===== src/rtl/regfile_pkg.sv =====
// Shared register-file constants and helpers for the datapath.
package regfile_pkg;

    localparam int DATA_W_DEF   = 32;
    localparam int NUM_REGS_DEF = 16;
    // Widest busy vector that popcount accepts; narrower vectors are zero-extended.
    localparam int POP_MAX      = 256;

    function automatic int unsigned popcount(input logic [POP_MAX-1:0] v);
        int unsigned n;
        n = 0;
        for (int i = 0; i < POP_MAX; i++) begin
            n += 32'(v[i]);
        end
        return n;
    endfunction

endpackage


===== src/rtl/busy_scoreboard.sv =====
// Pending-write scoreboard: busy bits, set/clear priority, occupancy count and issue gating.
// Optional feature: REGFILE_BYPASS_EN lets a same-cycle write-back mask the busy bit it clears.
module busy_scoreboard
    import regfile_pkg::*;
#(
    parameter int  NUM_REGS = NUM_REGS_DEF,
    localparam int ADDR_W   = $clog2(NUM_REGS)
) (
    input  logic                clk,
    input  logic                clr,
    input  logic                wb_valid,
    input  logic [ADDR_W-1:0]   wb_addr,
    input  logic                iss_valid,
    input  logic [ADDR_W-1:0]   iss_src_a,
    input  logic [ADDR_W-1:0]   iss_src_b,
    input  logic [ADDR_W-1:0]   iss_dst,
    input  logic                iss_long,
    output logic                iss_ready,
    output logic [NUM_REGS-1:0] busy,
    output logic [ADDR_W:0]     pending_cnt
);

    logic [NUM_REGS-1:0] busy_q;
    logic [NUM_REGS-1:0] busy_next;
    logic [NUM_REGS-1:0] eb;

    always_comb begin
        eb = busy_q;
`ifdef REGFILE_BYPASS_EN
        if (wb_valid) eb[wb_addr] = 1'b0;
`endif
    end

    assign iss_ready = !eb[iss_src_a] && !eb[iss_src_b] && !eb[iss_dst];

    // Issue set is applied after the write-back clear so it wins on the same register.
    always_comb begin
        busy_next = busy_q;
        if (wb_valid) busy_next[wb_addr] = 1'b0;
        if (iss_valid && iss_ready && iss_long) busy_next[iss_dst] = 1'b1;
    end

    always_ff @(posedge clk) begin
        if (clr) busy_q <= '0;
        else     busy_q <= busy_next;
    end

    assign busy        = busy_q;
    assign pending_cnt = (ADDR_W+1)'(popcount(POP_MAX'(busy_q)));

endmodule


===== src/rtl/regfile_scoreboard.sv =====
// General-purpose register file with two read ports, one write-back port and a busy scoreboard.
// Optional feature: REGFILE_BYPASS_EN forwards write-back data to both read ports in the same cycle.
module regfile_scoreboard
    import regfile_pkg::*;
#(
    parameter int  DATA_W   = DATA_W_DEF,
    parameter int  NUM_REGS = NUM_REGS_DEF,
    localparam int ADDR_W   = $clog2(NUM_REGS)
) (
    input  logic                clk,
    input  logic                clr,
    input  logic [ADDR_W-1:0]   rd_addr_a,
    input  logic [ADDR_W-1:0]   rd_addr_b,
    input  logic                ba_a,
    output logic [DATA_W-1:0]   rd_data_a,
    output logic [DATA_W-1:0]   rd_data_b,
    input  logic                wb_valid,
    input  logic [ADDR_W-1:0]   wb_addr,
    input  logic [DATA_W-1:0]   wb_data,
    input  logic                iss_valid,
    input  logic [ADDR_W-1:0]   iss_src_a,
    input  logic [ADDR_W-1:0]   iss_src_b,
    input  logic [ADDR_W-1:0]   iss_dst,
    input  logic                iss_long,
    output logic                iss_ready,
    output logic [NUM_REGS-1:0] busy,
    output logic [ADDR_W:0]     pending_cnt
);

    logic [DATA_W-1:0] regs [NUM_REGS];

    always_ff @(posedge clk) begin
        if (clr) begin
            for (int i = 0; i < NUM_REGS; i++) regs[i] <= '0;
        end else if (wb_valid) begin
            regs[wb_addr] <= wb_data;
        end
    end

    // Base-address zeroing is applied last so it overrides a bypassed write to R0.
    always_comb begin
        rd_data_a = regs[rd_addr_a];
        rd_data_b = regs[rd_addr_b];
`ifdef REGFILE_BYPASS_EN
        if (wb_valid && wb_addr == rd_addr_a) rd_data_a = wb_data;
        if (wb_valid && wb_addr == rd_addr_b) rd_data_b = wb_data;
`endif
        if (ba_a && rd_addr_a == '0) rd_data_a = '0;
    end

    busy_scoreboard #(
        .NUM_REGS (NUM_REGS)
    ) u_busy_scoreboard (
        .clk         (clk),
        .clr         (clr),
        .wb_valid    (wb_valid),
        .wb_addr     (wb_addr),
        .iss_valid   (iss_valid),
        .iss_src_a   (iss_src_a),
        .iss_src_b   (iss_src_b),
        .iss_dst     (iss_dst),
        .iss_long    (iss_long),
        .iss_ready   (iss_ready),
        .busy        (busy),
        .pending_cnt (pending_cnt)
    );

endmodule


===== config.mk =====
export PLATFORM = ihp-sg13g2
export DESIGN_NAME = regfile_scoreboard
export DESIGN_NICKNAME = d
export VERILOG_FILES = /design/src/rtl/regfile_pkg.sv /design/src/rtl/busy_scoreboard.sv /design/src/rtl/regfile_scoreboard.sv
export SDC_FILE = /design/constraint.sdc
export NUM_CORES = 1
export LEC_CHECK = 0
export BUFFER_PORTS_ARGS = -buffer_cell sg13g2_buf_2
export CORE_AREA = 24 24 338 341
export DETAILED_ROUTE_END_ITERATION = 6
export DIE_AREA = 0 0 362 365
export PLACE_DENSITY_LB_ADDON = 0.3
export SYNTH_ARGS = -nofsm -noshare
export SYNTH_HDL_FRONTEND = slang
export SYNTH_HIERARCHICAL = 1
export SYNTH_SLANG_ARGS = --single-unit
export TNS_END_PERCENT = 30

===== constraint.sdc =====
create_clock -name clk -period 2.2 [get_ports clk]
set_input_delay 0.44 -clock clk [delete_from_list [all_inputs] [get_ports clk]]
set_output_delay 0.44 -clock clk [all_outputs]
set_load 0.01 [all_outputs]

# ---- Word-level counts from Yosys, hierarchy flattened
# Memory sizes are Yosys's and may differ from the RTL's.
# Cells that the tools add are included.
dict set report word_totals {
  regBits 16
  input_bits 62
  ram_bits 512
  out_inout_bits 86
  wordCells 59
  n_memories 1
}
dict set report op_classes {
  order_cmp 6
  muxes 21
  reduce_logical 12
  n_addsub 15
  bitwise 3
}
# name words word_bits rd rd_ports_with_merged_regs wr line_no
set mem_list {}
lappend mem_list {regs 16 32 2 0 16 regfile_scoreboard.sv:30} ;# logic [DATA_W-1:0] regs [NUM_REGS];
# operator n
set op_table {}
lappend op_table {{adder 5 x 1 -> 5 bit} 14}
lappend op_table {{two-way mux 32 bit} 2}
lappend op_table {{two-way mux 16 bit} 2}
lappend op_table {{OR reduction 32 bit} 1}
lappend op_table {{< comparator 4 x 5 -> 1 bit, second input constant} 4}
lappend op_table {{bitwise AND 16 bit} 1}
lappend op_table {{NOT 16 bit} 1}
lappend op_table {{bitwise OR 16 bit} 1}
lappend op_table {{binary-select mux 1 bit (select 4 bit)} 3}
lappend op_table {{two-way mux 1 bit} 11}
lappend op_table {{demux 1 bit (select 4 bit)} 2}
lappend op_table {{greater-or-equal comparator 4 x 1 -> 1 bit, second input constant} 2}
lappend op_table {{logical AND 1 bit} 7}
lappend op_table {{logical NOT 4 bit} 1}
lappend op_table {{two-way mux 4 bit} 1}
lappend op_table {{logical NOT 1 bit} 3}
lappend op_table {{adder 1 x 1 -> 2 bit} 1}

# ---- Longest topological paths before layout
# Gate-level depths: netlist of the first run.
dict set report logic_depth {
  word_depth 15
  mapped_depth 10
  mapped_depth_nobuf 9
}

# ---- Cells and area by module
# The synthesis of the first run kept the hierarchy.
# module cells_each n_inst seq_area_each_um2 area_each_um2
set modules_own_cells {}
lappend modules_own_cells {regfile_scoreboard 3106 1 25082.3 58248.9}
lappend modules_own_cells {busy_scoreboard 239 1 783.8 3438.2}

# ---- Least setup slack after synthesis of the first run
# OpenSTA, ideal clock, no wires.
dict set report synth_timing {
  path_type {register to output}
  from {register u_busy_scoreboard.busy_q[2] (netlist: u_busy_scoreboard/busy[2])}
  to {output pending_cnt[3]}
  slack_ns 0.189
  path_stages_with_launch 11
  t_arrival_ns 1.571
  t_required_ns 1.760
  n_path_buf 1
  cell_sequence {dfrbpq_1 -> buf_8 -> xor2_1 -> xnor2_1 -> xnor2_1 -> mux2_1 -> a21oi_1 -> nor3_2 -> or3_1 -> nor2_1 -> nor3_2}
}
dict set report synth_between {
  elab_chain_cells 14
}
# item line_no
set synth_rtl {}
lappend synth_rtl {{start, declared} busy_scoreboard.sv:23} ;# logic [NUM_REGS-1:0] busy_q;
lappend synth_rtl {{start signal, assigned} busy_scoreboard.sv:45} ;# else busy_q <= busy_next;
lappend synth_rtl {{adder 5 x 1 -> 5 bit (14 in series)} regfile_pkg.sv:13} ;# n += 32'(v[i]);
lappend synth_rtl {{end, declared} regfile_scoreboard.sv:27} ;# output logic [ADDR_W:0] pending_cnt
# No other way between the ends.

# ---- Worst setup path in the final report of the first run
dict set report layout_timing {
  from {register u_busy_scoreboard.busy_q[4] (netlist: u_busy_scoreboard/busy[4])}
  to {output pending_cnt[3]}
}
dict set report layout_between {
  elab_chain_cells 12
}
# item line_no
set layout_rtl {}
lappend layout_rtl {{adder 5 x 1 -> 5 bit (12 in series)} regfile_pkg.sv:13}
# No other way between the ends.

==> flow_metrics.py, run 1 <==
metrics = {
    "status": {
        "outcome": "finished, violations left",
        "violations": "fanout limit, setup timing",
    },
    "logic_synthesis": {
        "syn_inst": 3345,
        "netlist_top_cells_area": "dfrbpq_1 42%, mux4_1 13%, o21ai_1 8.4%",
        "yosysMostFrequentCell": "o21ai_1",
        "synth_top_area_share_pct": 41.9,
        "ys_seq_area_share_pct": 41.9,
        "syn_area_mm2": 0.0617,
        "yosys_warnings": 4,
        "yosysUniqueCellTypes": 39,
        "syn_avg_cell_area_um2": 18.4,
        "ys.flop_type": "dfrbpq_1",
        "ys_ff_latch": 528,
        "synth_common_cells": "570 x o21ai_1, 528 x dfrbpq_1, 522 x nand2b_1, 408 x nand2_1, 225 x nand2_2",
        "yosysTopAreaCell": "dfrbpq_1",
    },
    "place": {
        "dp_cells": 4225,
        "dpl.hpwl_mm": 103,
        "gp_congestion": 0.539,
        "io_buffer_count": 147,
    },
    "sta": {
        "fanout_violations": 1,
        "fmax_ghz": 0.415,
        "fin_ws_ns": -0.209,
        "rsz0062_at_grt": "true",
        "hold_viol_final": 0,
        "fin_crit_sh_pct": 110,
        "clock_skew_ns": 0.00853,
        "finalMaxSlewViolations": 0,
        "final.min_clock_period_ns": 2.41,
        "finalSetupViolCount": 4,
        "relSlewSlack_pct": 79.4,
        "tightestPinTransition_ns": 0.516,
        "finalSetupTns_ns": -0.693,
    },
    "clock_tree": {
        "h-tree-depth": 4,
        "cts_sinks": 528,
        "path_clk_slew_ns": 0.03,
        "clock-root-buffer": "buf_16",
        "cts_tree": "done",
        "cts_buffers": 83,
        "insertion_delay_ns": 0.34,
        "clock_path_buffers": 3,
    },
    "grt": {
        "overflow": 0,
        "grt_pass1_vias": 27000,
        "grt_max_degree": 17,
        "grt_pass1_wl_mm": 202,
        "antenna_found_initial": 0,
        "gr-usage-all-layers_pct": 13.0,
    },
    "hold_path": {
        "hold_path_class": "primary input to flip-flop",
        "hold_depth": 3,
        "hp-start": "wb_data[27]",
    },
    "die": {
        "start_util_pct": 62.6,
        "die_h_um": 365,
        "row_count": 83,
        "die_w_um": 362,
        "tap_cells": 0,
        "io_pins": 148,
        "core_mm2": 0.0985,
        "dieArea_mm2": 0.132,
    },
    "routing": {
        "vias": 27100,
        "via_per_inst": 6.26,
        "remaining_drc_errors": 0,
        "wl_per_cell_um": 31.1,
        "first_pass_iters": 7,
        "wl_mm": 135,
        "dr_wl_metal4_mm": 6.16,
        "dr_wl_metal3_mm": 61.1,
        "ant_nets": 0,
        "metal2_length_mm": 67.6,
        "drt-initial-drc-count": 1972,
    },
    "worst_setup_path": {
        "cp-startpoint": "u_busy_scoreboard/busy[4]$_SDFF_PP0_",
        "path_class": "flip-flop to output pin",
        "r2r-start": "u_busy_scoreboard/busy[4]$_SDFF_PP0_",
        "worst-r2r-cell-count": 10,
        "required_ns": 1.76,
        "arrival_ns": 1.97,
        "start_kind": "flip-flop",
        "endpoint_kind": "output pin",
        "worstPathMaxFanout": 4,
    },
    "run": {
        "cap_violations": 0,
    },
    "power_and_ir_drop": {
        "leakagePower_nw": 2180,
        "cellPowerDensity_mw_per_mm2": 343,
        "peakVddDrop_v": 0.0106,
    },
    "layout": {
        "fin_nets": 4386,
        "diodes": 0,
        "drive_gt1_share_pct": 15.9,
        "area_delta_synth_final_pct": 15.7,
        "final_cell_count_no_fill": 4336,
    },
}
report_power, final:
part | internal, mW | switching [mW]
Sequential | 13.2 | 0.0648
Combinational | 0.924 | 0.830
Clock | 6.39 | 3.12
Total | 20.5 | 4.02
worst max-delay path, cell delays in order, from the launching register on:
cell,delay (ns)
dfrbpq_1,0.19
xnor2_1,0.11
xnor2_1,0.11
buf_2,0.13
buf_1,0.10
nor2_2,0.06
mux2_1,0.14
nand4_1,0.13
xnor2_1,0.18
o21ai_1,0.15
buf_1,0.10
a21oi_1,0.06
nor3_2,0.07
buf_2,0.10
cell families (layout without fill, tap and decap cells):
group / after synthesis / after routing / synth area share [%]
xor+xnor: 24 / 24 / 0.565
flops: 528 / 528 / 41.9
simple gates: 1388 / 1388 / 20.7
compound gates: 662 / 662 / 9.95
mux: 371 / 371 / 17.5
other cells: 2 / 528 / 0.0235
buf+inv: 370 / 835 / 9.34
final cells by class:
cell class | instances | area (um^2)
inverter | 4 | 27.2
tie | 528 | 3830
timing repair buffer | 734 | 7170
multi-input combinational | 2445 | 30100
sequential | 528 | 25900
clock buffer | 97 | 4400
fill | 4270 | 27100
worst paths after layout:
path                                     endpoint  slack, ns
max                                pending_cnt[3]      -0.21
min                     regs[6][27]$_SDFFCE_PN0P_       0.27
max reg2reg  u_busy_scoreboard/busy[3]$_SDFF_PP0_       0.39
min reg2reg            regs[10][22]$_SDFFCE_PN0P_       0.31
what timing repair did:
| item | 4_1_cts | 5_1_grt |
|---|---|---|
| hold buffers | 0 | 0 |
| setup endpoints to repair | 5 | 6 |
| pin swaps | 10 | 10 |
| setup buffers | 13 | 1 |
| resized for setup | 5 | 5 |
flip-flops by register name, indices dropped and copies added (netlist names):
signal and flops:
regs 512, u_busy_scoreboard/busy 16
metrics by stage:
stage	hold WS [ns]	worst slack, ns	cell area [um^2]	power (mW)	utilization (%)
detailed placement	0.304	-0.0155	66800	15.0	67.9
CTS	0.203	-0.260	71300	24.5	72.4
global placement	0.298	-0.00664	66800	15.0	67.9
global route	0.208	-0.422	71400	25.0	72.5
floorplan	0.286	0.189	65500	14.6	-
finish	0.266	-0.209	71400	24.5	72.5
layer usage:
layer / vias to the layer above / GRT usage (%) / part of all wire (%)
Metal1: 13700 / - / -
Metal2: 12400 / 31.5 / 50
Metal3: 994 / 21.1 / 45
Metal4: 11 / 0.390 / 4.6
Metal5: - / 0 / 0.067
placed cells by master (no fill, tap or decap), drive strengths merged:
master and instances:
buf 831, nand2 633, o21ai 570, tiehi 528, dfrbpq 528, nand2b 524
mux4 204, mux2 167, nand3 83, a22oi 66, nand3b 35, and4 33
a21oi 23, xnor2 17, nor2 17, nor3 17, nor2b 9, nor4 9
and2 9, or2 8, xor2 7, nand4 5, and3 4, inv 4
a21o 2, or3 2, a221oi 1
(Power assumes the default switching activity.)
==> run 2: changes to the inputs <==
- CORE_AREA: 24 24 338 341 -> 24 24 316 319
- DIE_AREA: 0 0 362 365 -> 0 0 340 343
- SYNTH_HIERARCHICAL: 1 -> unset
==> flow_metrics.py, run 2 <==
metrics = {
    "status": {
        "outcome": "finished, violations left",
        "violations": "fanout limit, setup timing",
    },
    "power_and_ir_drop": {
        "switching_share_pct": 16.4,
        "p_int_mw": 20.4,
        "p_clk_share_pct": 38.7,
        "leakagePower_nw": 1860,
        "p_seq_share_pct": 54.1,
        "combPwrFrac_pct": 7.2,
        "peakVddDrop_v": 0.0144,
        "power.switching_mw": 4.02,
        "cellPowerDensity_mw_per_mm2": 390,
    },
    "worst_setup_path": {
        "required_ns": 1.76,
        "endpoint_kind": "output pin",
        "start_kind": "flip-flop",
        "arrival_ns": 2.09,
        "rrSetupSlack_ns": 0.31,
        "worstPathMaxFanout": 5,
        "path_class": "flip-flop to output pin",
    },
    "logic_synthesis": {
        "synth-xor-area-share_pct": 0.619,
        "syn_avg_cell_area_um2": 21.1,
        "syn_inst": 2441,
        "netlist_top_cells_area": "dfrbpq_1 50%, mux4_1 25%, a22oi_1 11%",
        "syn_area_mm2": 0.0516,
        "ys.flop_type": "dfrbpq_1",
        "yosysTopAreaCell": "dfrbpq_1",
        "yosysUniqueCellTypes": 29,
        "synth_simple_gate_area_share_pct": 2.31,
        "synth_comb_area_leader": "multiplexers",
        "synth_compound_area_share_pct": 12.0,
        "ys_seq_area_share_pct": 50.1,
        "ys_ff_latch": 528,
        "synth_top_area_share_pct": 50.1,
        "yosys_warnings": 1,
        "synthMuxAreaShare_pct": 24.8,
        "synth_common_cells": "528 x dfrbpq_1, 519 x inv_1, 515 x a22oi_1, 334 x mux4_1, 304 x buf_1",
        "yosysMostFrequentCell": "dfrbpq_1",
    },
    "sta": {
        "clock_skew_ns": 0.00342,
        "rsz0062_at_grt": "true",
        "finalSetupViolCount": 4,
        "final.min_clock_period_ns": 2.53,
        "tightestPinTransition_ns": 0.758,
        "finalMaxSlewViolations": 0,
        "fanout_violations": 1,
        "fmax_ghz": 0.396,
        "fin_crit_sh_pct": 115,
        "relSlewSlack_pct": 69.8,
        "hold_viol_final": 0,
        "whs_ns": 0.309,
        "fin_ws_ns": -0.325,
    },
    "routing": {
        "via_per_inst": 7.23,
        "metal2_length_mm": 64.5,
        "ant_nets": 0,
        "remaining_drc_errors": 0,
        "vias": 23900,
        "dr_wl_metal3_mm": 55.5,
        "top_layer": "Metal5",
        "first_pass_iters": 5,
        "wl_per_cell_um": 40.5,
        "dr_wl_metal4_mm": 13.2,
        "drt-initial-drc-count": 2256,
        "wl_mm": 134,
    },
    "layout": {
        "final_cell_count_no_fill": 3305,
        "fin_nets": 3355,
        "final_common_cell": "tiehi",
        "regMostFlops": "regs",
        "drive_gt1_share_pct": 11.9,
        "largest_reg_flops": 512,
        "area_delta_synth_final_pct": 21.5,
        "final_cell_mix": "528 x tiehi, 526 x dfrbpq_1, 519 x inv_1",
        "diodes": 0,
    },
    "clock_tree": {
        "insertion_delay_ns": 0.33,
        "path_clk_slew_ns": 0.02,
        "cts_buffers": 83,
        "postCtsHoldBufs": 0,
        "clock-root-buffer": "buf_16",
        "cts_sinks": 528,
        "cts_tree": "done",
        "clock_path_buffers": 3,
        "h-tree-depth": 4,
    },
    "grt": {
        "gr-usage-all-layers_pct": 14.5,
        "grt_pass1_vias": 23000,
        "antenna_found_initial": 0,
        "overflow": 0,
        "grt_max_degree": 17,
        "grt_pass1_wl_mm": 193,
    },
    "die": {
        "start_util_pct": 60.8,
        "tap_cells": 0,
        "die_w_um": 340,
        "die_h_um": 343,
        "row_count": 77,
        "core_mm2": 0.0849,
        "dieArea_mm2": 0.117,
        "io_pins": 148,
    },
    "run": {
        "cap_violations": 0,
    },
    "place": {
        "dpl.hpwl_mm": 97.6,
        "gp_congestion": 0.524,
        "dp_cells": 3191,
        "io_buffer_count": 147,
    },
    "hold_path": {
        "hold_path_class": "primary input to flip-flop",
    },
}
## run 2: cell types whose count changed after synthesis, moves of 35 or more
| cell | previous run | this run |
|---|---|---|
| a22oi_1 | 66 | 515 |
| buf_1 | 140 | 304 |
| buf_2 | 52 | 8 |
| buf_4 | 42 | 0 |
| buf_8 | 108 | 6 |
| inv_1 | 3 | 519 |
| mux2_1 | 166 | 3 |
| mux4_1 | 204 | 334 |
| nand2_1 | 408 | 34 |
| nand2_2 | 225 | 1 |
| nand2b_1 | 522 | 9 |
| nand3_1 | 83 | 5 |
| nand3b_1 | 35 | 0 |
| o21ai_1 | 570 | 27 |
## run 2: layout make-up
type,count,area [um^2]
repair buffers,558,5250
clock buffers,97,4400
multi-input cells,1075,20500
tie cells,528,3830
fillers,3309,22200
inverters,519,2830
flip-flops and latches,528,25900
## run 2: power groups by stage
stage                     logic (mW)  registers (mW)  clock network [mW]
final                           1.76            13.2                9.48
after global routing            1.84            13.2                9.76
after CTS                       1.71            13.2                9.43
after detailed placement        1.69            13.3                   0
after global placement          1.67            13.3                   0
after floorplan                 1.23            13.3                   0
## run 2: path summary, 6_finish.rpt
check	cells after the start	start	to
hold / removal	3	wb_data[9]	regs[4][9]$_SDFFCE_PN0P_
setup reg to reg	9	u_busy_scoreboard.busy[4]$_SDFF_PP0_	u_busy_scoreboard.busy[1]$_SDFF_PP0_
hold reg to reg	2	regs[11][18]$_SDFFCE_PN0P_	regs[11][18]$_SDFFCE_PN0P_
setup / recovery	11	u_busy_scoreboard.busy[2]$_SDFF_PP0_	pending_cnt[3]
## run 2: critical path: stages, from the launching register on
cell and delay (ns):
dfrbpq_2 0.20, xor2_1 0.13, xnor2_1 0.15, xor2_1 0.21, nand2_2 0.10, buf_1 0.13
a21o_1 0.13, a22oi_1 0.12, a21o_1 0.16, nand4_1 0.17, mux2_1 0.17, buf_2 0.09
## run 2: repair_timing
item / 4_1_cts / 5_1_grt
pin swaps: 11 / 12
gates resized for setup: 4 / 6
cloned: 0 / 0
hold endpoints to repair: 0 / 0
endpoints found under the setup margin: 5 / 5
setup buffers: 5 / 12
## run 2: logic make-up after synthesis
logic type / after synthesis
XOR/XNOR: 22
flip-flops: 528
AO/OA/AOI/OAI: 576
other: 1
multiplexers: 337
AND/OR/NAND/NOR: 140
buffers and inverters: 837
## run 2: per-layer routing
layer | global-route usage [%] | vias up
Metal5 | 0.183 | -
Metal4 | 1.99 | 38
Metal3 | 21.4 | 1568
Metal2 | 36.1 | 11500
Metal1 | - | 10800
## run 2: stage by stage
step                      setup slack, ns  cell area, um^2  power, mW  util [%]  TNS (ns)
after floorplan                    0.0256            55400       14.5         -         0
final                              -0.325            62700       24.5      73.8     -1.21
after global routing               -0.475            62700       24.8      73.8     -1.88
after CTS                          -0.325            62600       24.4      73.7     -1.28
after detailed placement           -0.102            58100       15.0      68.5    -0.159
after global placement             0.0248            58100       15.0      68.5         0
